This run uses the ASAP7 PDK with modified .lib files. The gates' delay, capacitance and power values were changed, so the results differ from those of the original ASAP7. The other PDK files (.lef, .gds, wire RC) are unchanged.

### config.mk
export PLATFORM = asap7
export DESIGN_NAME = sad_search_ctrl_flat
export DESIGN_NICKNAME = d
export VERILOG_FILES = /design/src/rtl/sad_search_ctrl_if.sv /design/src/rtl/sad_search_ctrl.sv /design/src/flat_wrapper.sv
export SDC_FILE = /design/constraint.sdc
export NUM_CORES = 1
export LEC_CHECK = 0
export ABC_AREA = 1
export BUFFER_PORTS_ARGS = -buffer_cell BUFx2_ASAP7_75t_R
export CAP_MARGIN = 20
export CORE_UTILIZATION = 50
export CORNER = TC
export DETAILED_ROUTE_END_ITERATION = 10
export GPL_TIMING_DRIVEN = 0
export MAX_ROUTING_LAYER = M5
export PLACE_DENSITY = 0.71
export SYNTH_ARGS = -nofsm -noshare
export SYNTH_HDL_FRONTEND = slang
export SYNTH_SLANG_ARGS = --single-unit
export TC_NLDM_LIB_FILES = /design/modified/asap7sc7p5t_AO_RVT_TT_nldm_211120.lib /design/modified/asap7sc7p5t_INVBUF_RVT_TT_nldm_220122.lib /design/modified/asap7sc7p5t_OA_RVT_TT_nldm_211120.lib /design/modified/asap7sc7p5t_SIMPLE_RVT_TT_nldm_211120.lib /design/modified/asap7sc7p5t_SEQ_RVT_TT_nldm_220123.lib
### constraint.sdc
# times in ps, capacitances in fF
create_clock -name clk -period 858 [get_ports clk]
set_input_delay 85.8 -clock clk [delete_from_list [all_inputs] [get_ports clk]]
set_output_delay 85.8 -clock clk [all_outputs]
set_load 1 [all_outputs]
### src/rtl/sad_search_ctrl_if.sv
// Handshake and datapath bus between the SAD search controller and its environment.
// master = controller side, slave = top-level control / SAD datapath side.
interface sad_search_ctrl_if #(
    parameter int N_CAND = 4,
    parameter int SAD_W  = 12,
    parameter int ADDR_W = 6
);
    localparam int IDX_W = (N_CAND > 1) ? $clog2(N_CAND) : 1;

    logic              init;
    logic              ack;
    logic [SAD_W-1:0]  sad_in;
    logic              en_sad;
    logic              rst_sad;
    logic [ADDR_W-1:0] addr_a;
    logic [ADDR_W-1:0] addr_b;
    logic              busy;
    logic              done;
    logic [IDX_W-1:0]  best_idx;
    logic [SAD_W-1:0]  best_sad;

    modport master (
        input  init, ack, sad_in,
        output en_sad, rst_sad, addr_a, addr_b, busy, done, best_idx, best_sad
    );

    modport slave (
        output init, ack, sad_in,
        input  en_sad, rst_sad, addr_a, addr_b, busy, done, best_idx, best_sad
    );
endinterface

### src/rtl/sad_search_ctrl.sv
// SAD search scheduler: one SAD per candidate block, tracks the minimum and reports it via done/ack.
// Optional SAD_EARLY_TERM_EN: abandon a candidate once its partial SAD reaches the current best.
module sad_search_ctrl #(
    parameter int N_CAND = 4,
    parameter int N_PIX  = 16,
    parameter int SAD_W  = 12,
    parameter int ADDR_W = 6
) (
    input  logic              clk,
    input  logic              rst,
    sad_search_ctrl_if.master bus
);
    localparam int IDX_W = (N_CAND > 1) ? $clog2(N_CAND) : 1;
    localparam int PIX_W = $clog2(N_PIX);

    localparam logic [2:0] S_IDLE = 3'd0;
    localparam logic [2:0] S_CLR  = 3'd1;
    localparam logic [2:0] S_ACC  = 3'd2;
    localparam logic [2:0] S_CMP  = 3'd3;
    localparam logic [2:0] S_DONE = 3'd4;

    logic [2:0]        state;
    logic [PIX_W-1:0]  pix_cnt;
    logic [IDX_W-1:0]  cand;
    logic [IDX_W-1:0]  best_idx;
    logic [SAD_W-1:0]  best_sad;
    logic [ADDR_W-1:0] addr_a_q;
    logic [ADDR_W-1:0] addr_b_q;
    logic [ADDR_W-1:0] addr_a_acc;
    logic [ADDR_W-1:0] addr_b_acc;
    logic              last_pix;
    logic              last_cand;
    logic              early_stop;

    always_comb begin
        last_pix   = (pix_cnt == PIX_W'(N_PIX - 1));
        last_cand  = (cand == IDX_W'(N_CAND - 1));
        addr_a_acc = ADDR_W'(pix_cnt);
        addr_b_acc = ADDR_W'(cand) * ADDR_W'(N_PIX) + ADDR_W'(pix_cnt);
`ifdef SAD_EARLY_TERM_EN
        // The accumulator only grows, so once it reaches best_sad this candidate cannot win.
        early_stop = (cand != '0) && (bus.sad_in >= best_sad);
`else
        early_stop = 1'b0;
`endif
    end

    // Addresses follow the counters during ACC and hold the last issued value elsewhere.
    assign bus.addr_a   = (state == S_ACC) ? addr_a_acc : addr_a_q;
    assign bus.addr_b   = (state == S_ACC) ? addr_b_acc : addr_b_q;
    assign bus.en_sad   = (state == S_ACC);
    assign bus.rst_sad  = (state == S_CLR);
    assign bus.busy     = (state != S_IDLE);
    assign bus.done     = (state == S_DONE);
    assign bus.best_idx = best_idx;
    assign bus.best_sad = best_sad;

    always_ff @(posedge clk) begin
        if (rst) begin
            state    <= S_IDLE;
            pix_cnt  <= '0;
            cand     <= '0;
            best_idx <= '0;
            best_sad <= '1;
            addr_a_q <= '0;
            addr_b_q <= '0;
        end else begin
            case (state)
                S_IDLE: begin
                    if (bus.init) state <= S_CLR;
                end
                S_CLR: begin
                    pix_cnt <= '0;
                    if (cand == '0) begin
                        best_sad <= '1;
                        best_idx <= '0;
                    end
                    state <= S_ACC;
                end
                S_ACC: begin
                    addr_a_q <= addr_a_acc;
                    addr_b_q <= addr_b_acc;
                    pix_cnt  <= pix_cnt + PIX_W'(1);
                    if (early_stop) begin
                        if (last_cand) begin
                            state <= S_DONE;
                        end else begin
                            cand  <= cand + IDX_W'(1);
                            state <= S_CLR;
                        end
                    end else if (last_pix) begin
                        state <= S_CMP;
                    end
                end
                S_CMP: begin
                    if (bus.sad_in < best_sad) begin
                        best_sad <= bus.sad_in;
                        best_idx <= cand;
                    end
                    if (last_cand) begin
                        state <= S_DONE;
                    end else begin
                        cand  <= cand + IDX_W'(1);
                        state <= S_CLR;
                    end
                end
                S_DONE: begin
                    if (bus.ack) begin
                        cand  <= '0;
                        state <= S_IDLE;
                    end
                end
                default: state <= S_IDLE;
            endcase
        end
    end
endmodule
### src/flat_wrapper.sv
// flat-port wrapper written by rule: the top's interface ports become plain ports
module sad_search_ctrl_flat 
#(
    parameter int N_CAND = 4,
    parameter int N_PIX  = 16,
    parameter int SAD_W  = 12,
    parameter int ADDR_W = 6
)
  (clk, rst, bus_init, bus_ack, bus_sad_in, bus_en_sad, bus_rst_sad, bus_addr_a, bus_addr_b, bus_busy, bus_done, bus_best_idx, bus_best_sad);
  sad_search_ctrl_if #(.N_CAND(N_CAND), .SAD_W(SAD_W), .ADDR_W(ADDR_W)) bus_i ();
  input  logic clk;
  input  logic rst;
  input wire logic [$bits(bus_i.init)-1:0] bus_init;
  input wire logic [$bits(bus_i.ack)-1:0] bus_ack;
  input wire logic [$bits(bus_i.sad_in)-1:0] bus_sad_in;
  output wire logic [$bits(bus_i.en_sad)-1:0] bus_en_sad;
  output wire logic [$bits(bus_i.rst_sad)-1:0] bus_rst_sad;
  output wire logic [$bits(bus_i.addr_a)-1:0] bus_addr_a;
  output wire logic [$bits(bus_i.addr_b)-1:0] bus_addr_b;
  output wire logic [$bits(bus_i.busy)-1:0] bus_busy;
  output wire logic [$bits(bus_i.done)-1:0] bus_done;
  output wire logic [$bits(bus_i.best_idx)-1:0] bus_best_idx;
  output wire logic [$bits(bus_i.best_sad)-1:0] bus_best_sad;
  assign bus_i.init = bus_init;
  assign bus_i.ack = bus_ack;
  assign bus_i.sad_in = bus_sad_in;
  assign bus_en_sad = bus_i.en_sad;
  assign bus_rst_sad = bus_i.rst_sad;
  assign bus_addr_a = bus_i.addr_a;
  assign bus_addr_b = bus_i.addr_b;
  assign bus_busy = bus_i.busy;
  assign bus_done = bus_i.done;
  assign bus_best_idx = bus_i.best_idx;
  assign bus_best_sad = bus_i.best_sad;
  sad_search_ctrl #(.N_CAND(N_CAND), .N_PIX(N_PIX), .SAD_W(SAD_W), .ADDR_W(ADDR_W)) u_core (.clk(clk), .rst(rst), .bus(bus_i));
endmodule
### asap7_excerpts/config.mk
# Some lines of asap7/config.mk
# The design's config.mk overrides what is set with ?=.
export DONT_USE_CELLS          = *x1p*_ASAP7* *xp*_ASAP7*
export DONT_USE_CELLS          += SDF* ICG*
export PLACE_DENSITY ?= 0.60
export MIN_ROUTING_LAYER       ?= M2
export MIN_CLK_ROUTING_LAYER   ?= M4
export MAX_ROUTING_LAYER       ?= M7
### asap7_excerpts/tech.lef
# Some lines of asap7/lef/asap7_tech_1x_201209.lef
LAYER M2
  TYPE ROUTING ;
  DIRECTION HORIZONTAL ;
  WIDTH 0.018 ;
  PITCH 0.045 0.036 ;
END M2
LAYER M3
  TYPE ROUTING ;
  DIRECTION VERTICAL ;
  PITCH 0.036 ;
  WIDTH 0.018 ;
END M3
LAYER M4
  TYPE ROUTING ;
  DIRECTION HORIZONTAL ;
  PITCH 0.048 ;
  WIDTH 0.024 ;
END M4
LAYER M5
  TYPE ROUTING ;
  DIRECTION VERTICAL ;
  PITCH 0.048 ;
  WIDTH 0.024 ;
END M5
LAYER M6
  TYPE ROUTING ;
  DIRECTION HORIZONTAL ;
  PITCH 0.064 ;
  WIDTH 0.032 ;
END M6
LAYER M7
  TYPE ROUTING ;
  DIRECTION VERTICAL ;
  PITCH 0.064 ;
  WIDTH 0.032 ;
  TYPE ROUTING ;
  DIRECTION VERTICAL ;
END M7
# Some lines of asap7/lef/asap7sc7p5t_28_R_1x_220121a.lef
SITE asap7sc7p5t
  CLASS CORE ;
  SIZE 0.054 BY 0.270 ;
END asap7sc7p5t
### asap7_excerpts/setRC.tcl
# Some lines of asap7/setRC.tcl
# kohm/um and fF/um, for estimates until the routed wires are extracted.
set_layer_rc -layer M2 -resistance 4.62311E-02 -capacitance 1.84542E-01
set_layer_rc -layer M3 -resistance 3.63251E-02 -capacitance 1.53955E-01
set_layer_rc -layer M4 -resistance 2.03083E-02 -capacitance 1.89434E-01
set_layer_rc -layer M5 -resistance 1.93005E-02 -capacitance 1.71593E-01
set_layer_rc -layer M6 -resistance 1.18619E-02 -capacitance 1.76146E-01
set_layer_rc -layer M7 -resistance 1.25311E-02 -capacitance 1.47030E-01
set_wire_rc -signal -resistance 3.23151E-02 -capacitance 1.73323E-01
set_wire_rc -clock -resistance 5.13971E-02 -capacitance 1.44549E-01
### asap7_excerpts/modified/cells.lib
/* modified .lib: these are not the original PDK's values */
/* Excerpt of the modified library that the flow read. Cells: for some kinds of gate, the type with
   the most instances after synthesis. It also covers part of the worst setup path after layout.
   Some of that path's arcs have their delay table, with only the index points near the path's slews
   and loads. Further tables are examples, with their first few index points only. Units and nominal
   conditions, the same in each file, are given once. Everything else is left out. */
/* /design/modified/asap7sc7p5t_AO_RVT_TT_nldm_211120.lib (modified) */
library (asap7sc7p5t_AO_RVT_TT_nldm_211120) {
  delay_model : table_lookup;
  capacitive_load_unit (1,ff);
  leakage_power_unit : "1pW";
  time_unit : "1ps";
  voltage_unit : "1V";
  nom_voltage : 0.7;
  lu_table_template (delay_template_7x7_x1) {
    variable_1 : input_net_transition;
    variable_2 : total_output_net_capacitance;
  }
  power_lut_template (power_template_7x7_x1) {
    variable_1 : input_transition_time;
    variable_2 : total_output_net_capacitance;
  }
  cell (AO21x1_ASAP7_75t_R) {
    area : 0.08748;
    pin (Y) {
      direction : output;
      function : "(A1 * A2) + (B)";
      max_capacitance : 46.08;
      timing () {
        related_pin : "A2";
        timing_sense : positive_unate;
        timing_type : combinational;
        cell_rise (delay_template_7x7_x1) {
          index_1 ("20, 40");
          index_2 ("0.72, 1.44");
          values ( \
            "21.8598, 25.2409", \
            "25.9911, 29.4614" \
          );
        }
      }
    }
    pin (A1) {
      direction : input;
      capacitance : 0.45594;
    }
    pin (A2) {
      direction : input;
      capacitance : 0.467416;
    }
    pin (B) {
      direction : input;
      capacitance : 0.468004;
    }
  }
  cell (AOI21x1_ASAP7_75t_R) {
    area : 0.11664;
    leakage_power () {
      value : 185.36;
    }
    pin (Y) {
      direction : output;
      function : "(!A1 * !B) + (!A2 * !B)";
      max_capacitance : 23.04;
      internal_power () {
        related_pin : "B";
        when : "(!A1 * !A2)";
        rise_power (power_template_7x7_x1) {
          index_1 ("5, 10");
          index_2 ("0.36, 0.72");
          values ( \
            "0.296779, 0.301397", \
            "0.290057, 0.295801" \
          );
        }
      }
    }
    pin (A1) {
      direction : input;
      capacitance : 0.912266;
    }
    pin (A2) {
      direction : input;
      capacitance : 0.789897;
    }
    pin (B) {
      direction : input;
      capacitance : 0.930183;
    }
  }
}
/* /design/modified/asap7sc7p5t_INVBUF_RVT_TT_nldm_220122.lib (modified) */
library (asap7sc7p5t_INVBUF_RVT_TT_nldm_211120) {
  lu_table_template (delay_template_7x7_x1) {
    variable_1 : input_net_transition;
    variable_2 : total_output_net_capacitance;
  }
  cell (BUFx2_ASAP7_75t_R) {
    area : 0.0729;
    leakage_power () {
      value : 121.419;
    }
    pin (Y) {
      direction : output;
      function : "A";
      max_capacitance : 92.16;
    }
    pin (A) {
      direction : input;
      capacitance : 0.480851;
    }
  }
  cell (BUFx3_ASAP7_75t_R) {
    area : 0.08748;
    pin (Y) {
      direction : output;
      function : "A";
      max_capacitance : 92.16;
      timing () {
        related_pin : "A";
        timing_sense : positive_unate;
        timing_type : combinational;
        cell_rise (delay_template_7x7_x1) {
          index_1 ("5, 10, 20");
          index_2 ("2.88, 5.76, 11.52");
          values ( \
            "23.9531, 29.6518, 40.2843", \
            "26.3292, 32.0244, 42.6689", \
            "30.7403, 36.3974, 46.9276" \
          );
        }
      }
    }
    pin (A) {
      direction : input;
      capacitance : 0.566631;
    }
  }
  cell (INVx1_ASAP7_75t_R) {
    area : 0.04374;
    leakage_power () {
      value : 58.8326;
    }
    pin (Y) {
      direction : output;
      function : "!A";
      max_capacitance : 46.08;
      timing () {
        related_pin : "A";
        timing_sense : negative_unate;
        timing_type : combinational;
        cell_rise (delay_template_7x7_x1) {
          index_1 ("20, 40");
          index_2 ("1.44, 2.88, 5.76");
          values ( \
            "12.0622, 16.72, 25.6414", \
            "16.3519, 22.3065, 31.5699" \
          );
        }
      }
    }
    pin (A) {
      direction : input;
      capacitance : 0.638526;
    }
  }
}
/* /design/modified/asap7sc7p5t_OA_RVT_TT_nldm_211120.lib (modified) */
library (asap7sc7p5t_OA_RVT_TT_nldm_211120) {
  lu_table_template (delay_template_7x7_x1) {
    variable_1 : input_net_transition;
    variable_2 : total_output_net_capacitance;
  }
  cell (OA21x2_ASAP7_75t_R) {
    area : 0.10206;
    leakage_power () {
      value : 222.278;
    }
    pin (Y) {
      direction : output;
      function : "(A1 * B) + (A2 * B)";
      max_capacitance : 92.16;
      timing () {
        related_pin : "A1";
        timing_sense : positive_unate;
        timing_type : combinational;
        cell_rise (delay_template_7x7_x1) {
          index_1 ("5, 10, 20");
          index_2 ("1.44, 2.88");
          values ( \
            "25.0315, 29.4081", \
            "26.8364, 31.21", \
            "30.7648, 35.072" \
          );
        }
      }
    }
    pin (A1) {
      direction : input;
      capacitance : 0.582418;
    }
    pin (A2) {
      direction : input;
      capacitance : 0.614136;
    }
    pin (B) {
      direction : input;
      capacitance : 0.601287;
    }
  }
}
/* /design/modified/asap7sc7p5t_SIMPLE_RVT_TT_nldm_211120.lib (modified) */
library (asap7sc7p5t_SIMPLE_RVT_TT_nldm_211120) {
  lu_table_template (delay_template_7x7_x1) {
    variable_1 : input_net_transition;
    variable_2 : total_output_net_capacitance;
  }
  power_lut_template (power_template_7x7_x1) {
    variable_1 : input_transition_time;
    variable_2 : total_output_net_capacitance;
  }
  cell (AND2x2_ASAP7_75t_R) {
    area : 0.08748;
    leakage_power () {
      value : 182.739;
    }
    pin (Y) {
      direction : output;
      function : "(A * B)";
      max_capacitance : 92.16;
    }
    pin (A) {
      direction : input;
      capacitance : 0.463993;
    }
    pin (B) {
      direction : input;
      capacitance : 0.505269;
    }
  }
  cell (AND3x1_ASAP7_75t_R) {
    area : 0.08748;
    pin (Y) {
      direction : output;
      function : "(A * B * C)";
      max_capacitance : 46.08;
      timing () {
        related_pin : "A";
        timing_sense : positive_unate;
        timing_type : combinational;
        cell_rise (delay_template_7x7_x1) {
          index_1 ("20, 40, 80");
          index_2 ("0.72, 1.44");
          values ( \
            "29.4536, 33.6567", \
            "34.9599, 39.2893", \
            "42.4055, 46.7436" \
          );
        }
      }
    }
    pin (A) {
      direction : input;
      capacitance : 0.566165;
    }
    pin (B) {
      direction : input;
      capacitance : 0.530894;
    }
    pin (C) {
      direction : input;
      capacitance : 0.530198;
    }
  }
  cell (NAND2x2_ASAP7_75t_R) {
    area : 0.1458;
    leakage_power () {
      value : 193.419;
    }
    pin (Y) {
      direction : output;
      function : "(!A) + (!B)";
      max_capacitance : 92.16;
      timing () {
        related_pin : "A";
        timing_sense : negative_unate;
        timing_type : combinational;
        cell_rise (delay_template_7x7_x1) {
          index_1 ("5, 10");
          index_2 ("1.44, 2.88, 5.76");
          values ( \
            "14.3281, 18.5483, 26.4927", \
            "16.6821, 20.8447, 29.0371" \
          );
        }
      }
    }
    pin (A) {
      direction : input;
      capacitance : 1.44154;
    }
    pin (B) {
      direction : input;
      capacitance : 1.52964;
    }
  }
  cell (NOR2x1_ASAP7_75t_R) {
    area : 0.08748;
    leakage_power () {
      value : 100.937;
    }
    pin (Y) {
      direction : output;
      function : "(!A * !B)";
      max_capacitance : 46.08;
      timing () {
        related_pin : "A";
        timing_sense : negative_unate;
        timing_type : combinational;
        cell_rise (delay_template_7x7_x1) {
          index_1 ("5, 10");
          index_2 ("0.72, 1.44, 2.88");
          values ( \
            "9.4011, 12.243, 17.8417", \
            "10.9242, 13.7885, 19.4163" \
          );
        }
      }
      internal_power () {
        related_pin : "B";
        rise_power (power_template_7x7_x1) {
          index_1 ("5, 10, 20");
          index_2 ("0.72, 1.44");
          values ( \
            "0.348964, 0.355803", \
            "0.3379, 0.348424", \
            "0.330304, 0.335911" \
          );
        }
      }
    }
    pin (A) {
      direction : input;
      capacitance : 0.931265;
    }
    pin (B) {
      direction : input;
      capacitance : 0.945977;
    }
  }
  cell (OR3x1_ASAP7_75t_R) {
    area : 0.08748;
    leakage_power () {
      value : 124.471;
    }
    pin (Y) {
      direction : output;
      function : "(A) + (B) + (C)";
      max_capacitance : 46.08;
      timing () {
        related_pin : "A";
        timing_sense : positive_unate;
        timing_type : combinational;
        cell_rise (delay_template_7x7_x1) {
          index_1 ("5, 10, 20");
          index_2 ("0.72, 1.44, 2.88");
          values ( \
            "12.7725, 15.7104, 21.2935", \
            "14.3812, 17.3135, 22.9054", \
            "17.1412, 20.0806, 25.6787" \
          );
        }
      }
    }
    pin (A) {
      direction : input;
      capacitance : 0.514613;
    }
    pin (B) {
      direction : input;
      capacitance : 0.481164;
    }
    pin (C) {
      direction : input;
      capacitance : 0.481413;
    }
  }
  cell (XNOR2x2_ASAP7_75t_R) {
    area : 0.16038;
    leakage_power () {
      value : 231.806;
    }
    pin (Y) {
      direction : output;
      function : "(A * B) + (!A * !B)";
      max_capacitance : 92.16;
      timing () {
        related_pin : "A";
        timing_sense : positive_unate;
        timing_type : combinational;
        when : "B";
        cell_rise (delay_template_7x7_x1) {
          index_1 ("5, 10");
          index_2 ("1.44, 2.88");
          values ( \
            "25.9192, 30.2934", \
            "27.2858, 31.6594" \
          );
        }
      }
    }
    pin (A) {
      direction : input;
      capacitance : 0.778124;
    }
    pin (B) {
      direction : input;
      capacitance : 0.752278;
    }
  }
}
/* /design/modified/asap7sc7p5t_SEQ_RVT_TT_nldm_220123.lib (modified) */
library (asap7sc7p5t_SEQ_RVT_TT_nldm_220123) {
  lu_table_template (delay_template_7x7) {
    variable_1 : input_net_transition;
    variable_2 : total_output_net_capacitance;
  }
  power_lut_template (passive_power_template_7x1) {
    variable_1 : input_transition_time;
  }
  cell (DFFHQNx1_ASAP7_75t_R) {
    area : 0.2916;
    leakage_power () {
      value : 248.116;
    }
    pin (QN) {
      direction : output;
      function : "IQN";
      max_capacitance : 46.08;
      timing () {
        related_pin : "CLK";
        timing_sense : non_unate;
        timing_type : rising_edge;
        cell_fall (delay_template_7x7) {
          index_1 ("20, 40, 80, 160");
          index_2 ("0.72, 1.44");
          values ( \
            "61.4962, 67.8801", \
            "68.374, 74.7481", \
            "77.7777, 84.1866", \
            "90.5494, 96.9159" \
          );
        }
      }
    }
    pin (CLK) {
      direction : input;
      capacitance : 0.441504;
      internal_power () {
        when : "(!D * !QN)";
        fall_power (passive_power_template_7x1) {
          index_1 ("5, 10");
          values ( \
            "0.648436, 0.644558" \
          );
        }
      }
    }
    pin (D) {
      direction : input;
      capacitance : 0.519704;
    }
    ff (IQN,IQNN) {
      clocked_on : "CLK";
      next_state : "!D";
    }
  }
}
# results with the modified .lib
# == Yosys cells after proc, flatten, opt, wreduce, memory -nomap -nowiden ==
# Cells that the tools add are included.
# classes
div_mod_pow,0
shifts,0
reduce_logical,9
n_lt_le_gt_ge,1
n_eq_ne,12
mul,0
mux,17
addsub,3
n_bitwise,0
# op_table
operator,count
$mux W12,2
$pmux W12 S2,1
$pmux W3 S5,1
$lt A12 B12 Y1,1
$mux W3,4
$mux W6,2
$reduce_and A3 Y1,3
$mux W2,4
$pmux W2 S2,2
$pmux W4 S2,1
$add A6 B4 Y6,1
$eq A3 B2 Y1 const B,2
$ne A2 B1 Y1 const B,3
$ne A2 B2 Y1 const B,3
$reduce_bool A2 Y1,3
$add A4 B1 Y4 const B,1
$eq A4 B4 Y1 const B,1
$eq A3 B1 Y1 const B,1
$eq A3 B3 Y1 const B,1
$logic_not A3 Y1,1
$reduce_bool A3 Y1,1
$add A2 B1 Y2 const B,1
$eq A2 B2 Y1 const B,1
$logic_not A2 Y1,1
# word_totals
memories,0
regBits,35
output_inout_bits,30
wordCells,49
rom_bits,0
in_bits,16
latch_bits,0
ram_bits,0

# == Longest topological paths before layout ==
# logic_depth
ltp_word,3
ltp_mapped,12
mapped_depth_nobuf,11

# == Worst setup path after synthesis ==
# No wires, ideal clock.
# synth_path
path_type,register to register
start,reg u_core.state[2]
end,"reg u_core.best_sad[11], in the netlist u_core.bus.best_sad[11]"
n_path_buf,1
stages_incl_launch_ff,11
arrival_time_ps,310.0
required_ps,832.7
setup_ps,25.3
slack_ps,522.7
path_cell_list,DFFHQNx1 NAND2x2 NOR2x2 INVx5 NOR2x2 NAND2x2 NOR2x1 AOI21x1 BUFx6f AOI21x1 NAND2x2
# synth_between
elab_chain_cells,3
elab_cells_between_ends,7
cone_classes,4 x eq/ne; 1 x mux; 2 x reduce/logical
# synth_rtl
element,line,text
"start, declared",sad_search_ctrl.sv:22,logic [2:0] state;
"start signal, assigned",sad_search_ctrl.sv:60,state <= S_IDLE;
"start signal, assigned",sad_search_ctrl.sv:70,if (bus.init) state <= S_CLR;
"start signal, assigned",sad_search_ctrl.sv:78,state <= S_ACC;
$eq A3 B2 Y1 / $eq A3 B1 Y1 (equally long branches),sad_search_ctrl.sv:68,case (state)
$ne A2 B1 Y1 (no source line) / $reduce_bool A2 Y1 (equally long branches),n/a,
$reduce_and A3 Y1 (no source line),n/a,
"end signal, assigned",sad_search_ctrl.sv:97,best_sad <= bus.sad_in;
"end, declared",sad_search_ctrl.sv:26,logic [SAD_W-1:0] best_sad;
# Parallel ways exist; a longest one is shown, timed or not.
# A chain may end at the register's enable or synchronous reset.

# == Worst setup path after layout ==
# layout_path
start,reg u_core.state[1]
end,out bus_addr_b[4]
# layout_between
elab_chain_cells,2
# layout_rtl
element,line,text
$eq A3 B2 Y1,sad_search_ctrl.sv:50,assign bus.addr_b = (state == S_ACC) ? addr_b_acc : addr_b_q;
$mux W6,sad_search_ctrl.sv:50,
"end, declared",flat_wrapper.sv:19,output wire logic [$bits(bus_i.addr_b)-1:0] bus_addr_b;
# Every way passes these cells.

# == Use of the excerpt's cells after synthesis ==
# synth_cell_usage
lib_cell,count,total_area_um2
NOR2x1,70,6.124
INVx1,49,2.143
DFFHQNx1,35,10.206
AOI21x1,25,2.916
NAND2x2,19,2.770
AND2x2,10,0.875
OA21x2,8,0.816
OR3x1,6,0.525
AO21x1,5,0.437
BUFx2,5,0.364
XNOR2x2,4,0.642
AND3x1,4,0.350
BUFx3,4,0.350
types not in the excerpt (12),26,3.135
total,270,31.653

# == Worst setup path after layout, arc by arc ==
# Extracted parasitics: loads include the wires, and delays are computed at the effective capacitance, not at the whole load.
# layout_launch
path_type,register to output
launch_clock_arrival_ps,72.3
# layout_path_arcs
lib_cell,pins,edge_in_out,input_wire_delay_ps,input_slew_ps,fanout,output_load_fF,cell_delay_ps,out_arrival_ps
DFFHQNx1,CLK -> QN,rise -> fall,0.0,46.5,1,0.58,68.6,141.0
BUFx3,A -> Y,fall -> fall,0.0,20.9,9,6.79,39.0,180.0
INVx1,A -> Y,fall -> rise,1.6,28.6,3,2.18,16.6,198.2
AND3x1,A -> Y,rise -> rise,0.1,20.7,1,0.59,28.9,227.1
BUFx3,A -> Y,rise -> rise,0.0,13.8,6,6.41,34.5,261.7
BUFx6f,A -> Y,rise -> rise,0.9,32.0,10,10.16,37.7,300.3
AO21x1,A2 -> Y,rise -> rise,0.3,28.0,1,0.63,23.1,323.6
BUFx2,A -> Y,rise -> rise,0.1,11.0,2,1.20,25.2,348.9
BUFx2,A -> Y,rise -> rise,0.1,13.0,1,1.14,25.9,375.0
# layout_path_end
arrival_time_ps,375.1
required_ps,772.2
slack_ps,397.1

# results with the modified .lib
==> results.cfg <==
[run_status]
outcome = finished, final reports clean

[clock_network]
worstSkewPairLatency_ps = 72
clk_root_buffer_cell = BUFx2
cts_num_sinks = 35
path_clk_slew_ps = 47
cts_max_level = 2
hold_buffers = 0
cts_resized = 0
cts_tree = built
numCtsBuffers = 5
cts_setup_buffers = 0
cts_max_path_buffers = 2

[sta]
grt_setup_unrepaired = false
period_share_pct = 53.7
maxSlewHeadroom_pct = 75.8
hold_viol_final = 0
period_needed_ps = 461
worstMarginPinSlew_ps = 77.6
slew_viol_final = 0
fin_tns_setup_ps = 0
final-setup-viol-count = 0
fmax_mhz = 2170
finalClockSkew_ps = 5.35

[critical_path]
crit_path_max_fanout = 10
cp-end-kind = primary output
crit_type = register to primary output
arrival_ps = 375
worstSetupStartpoint = u_core.state[1]
setup.worst_path.start_class = register
required_ps = 772
reg2reg_from = u_core.state[2]

[placed_design]
hpwl_um = 393
gp_congestion = 0.535
placed_area_sq_um = 36.6
port_buffers = 45

[pwr]
p_seq_share_pct = 36.3
p_leak_nw = 38.0
comb_power_share_pct = 36.0
p_int_mw = 0.137
swShare_pct = 28.4
p_clk_share_pct = 27.7
power_density_nw_per_um2 = 5030
p_sw_mw = 0.0542
peakVddDrop_mv = 1.74

[detailed_routing]
drcViolationCount = 0
wl_per_cell_um = 1.30
route.vias.total = 2095
via_per_inst = 5.50
ant_nets = 0
drtPass1Iterations = 2
first_iter_violations = 16
routed_wl_um = 497

[finish]
antenna_cells = 0
multi_input_area_sq_um = 17.8
fill_cells = 376
drive_gt1_share_pct = 35.0
syn2layout_area_growth_pct = 19.8
ff_latch_area_sq_um = 10.2
layout_common_cells = NOR2x1, BUFx2, INVx1
final_area_sq_um = 37.9
layout_commonest_cell = NOR2x1
nets = 338

[synth]
synth-xor-area-share_pct = 2.03
synth_ff_type = DFFHQNx1
netlist_area_sq_um = 31.7
synth_comb_area_leader = simple AND/OR/NAND/NOR gates
seq_area_frac_synth_pct = 32.2
synth_warnings = 1
yosys.area_share.adder_pct = 0
ys_ff_latch = 35
async_flop_share_pct = 0
synth-simple-area-share_pct = 37.6
synth_compound_area_share_pct = 16.7
synthCells = 270
syn_nets = 286
syn_area_per_cell_sq_um = 0.117
ys_types = 25

[global_route]
track_usage_pct = 8.74
grt_pass1_vias = 2043
grt_remaining_overflow = 0
grt_max_degree = 13
grt_pass1_wl_um = 856

[hold_path]
min-delay-start = rst
holdCritPathClass = input pin to register

[floorplanning]
die-height_um = 9.96
pin_count = 46
initial_core_util_pct = 51.3
row_count = 29
core-area_sq_um = 61.7
die-area_sq_um = 99.1
die_width_um = 9.96

[job]
max-cap-violations = 0
critical path, cell delays in order (launching register included):
cell	delay (ps)
DFFHQNx1	69
BUFx3	39
INVx1	17
AND3x1	29
BUFx3	35
BUFx6f	38
AO21x1	23
BUFx2	25
BUFx2	26
synth_stat cells (5+ instances only):
cell | n | area share (%)
NAND2x1 | 8 | 2.2
OA21x2 | 8 | 2.6
AND2x2 | 10 | 2.8
OR3x1 | 6 | 1.7
BUFx2 | 5 | 1.2
NAND2x2 | 19 | 8.8
AOI21x1 | 25 | 9.2
INVx1 | 49 | 6.8
NOR2x1 | 70 | 19
DFFHQNx1 | 35 | 32
AO21x1 | 5 | 1.4
cell type report:
class                           count  area share [%]
Multi-Input combinational cell    171            47.0
Sequential cell                    35            26.9
Timing Repair Buffer               45            8.65
Inverter                           52            6.23
Tap cell                           58            4.46
Buffer                             12            3.34
Clock buffer                        7            3.27
Clock inverter                      1           0.154
metrics by stage:
stage          cells  total power [mW]  utilization (%)  hold WS [ps]  setup slack [ps]
6_report         381             0.191             61.4          47.1               397
5_1_grt          381             0.197             61.4          43.8               381
4_1_cts          381             0.192             61.4          45.7               397
3_5_place_dp     373             0.141             59.3          74.2               482
3_3_place_gp     373             0.141             59.3          73.5               482
2_1_floorplan    270             0.128                -          71.1               523
sequential cells by signal, summed over array words and instances, names as in the netlist:
signal / count
u_core.addr_a_q: 6
u_core.addr_b_q: 6
u_core.bus.best_idx: 2
u_core.bus.best_sad: 12
u_core.cand: 2
u_core.pix_cnt: 4
u_core.state: 3
routing by layer:
layer	track usage, %	vias to the layer above	wire, um
M4	2.40	33	32
M1	-	915	-
M3	12.6	82	224
M6	-	0	0
M2	15.2	1065	216
M5	2.55	0	24
M7	-	-	0
final timing paths:
path                                  to  slack, ps  cells past startpoint
hold / removal           u_core.state[0]         47                      3
setup / recovery           bus_addr_b[4]        397                      8
hold reg to reg        u_core.pix_cnt[3]         73                      3
setup reg to reg  u_core.bus.best_sad[5]        485                     10
power by group through the flow:
stage / Clock [mW] / Sequential [mW] / Combinational (mW)
final: 0.0528 / 0.0693 / 0.0688
after global placement: 0 / 0.0719 / 0.0691
after global routing: 0.0547 / 0.0698 / 0.0726
after detailed placement: 0 / 0.0720 / 0.0694
after floorplan: 0 / 0.0716 / 0.0560
after CTS: 0.0533 / 0.0694 / 0.0696
cell families after synthesis:
family / after synthesis
compound gates: 46
xor+xnor: 4
buf+inv: 64
flops: 35
simple gates: 121
Power figures use the tool's default switching activity.
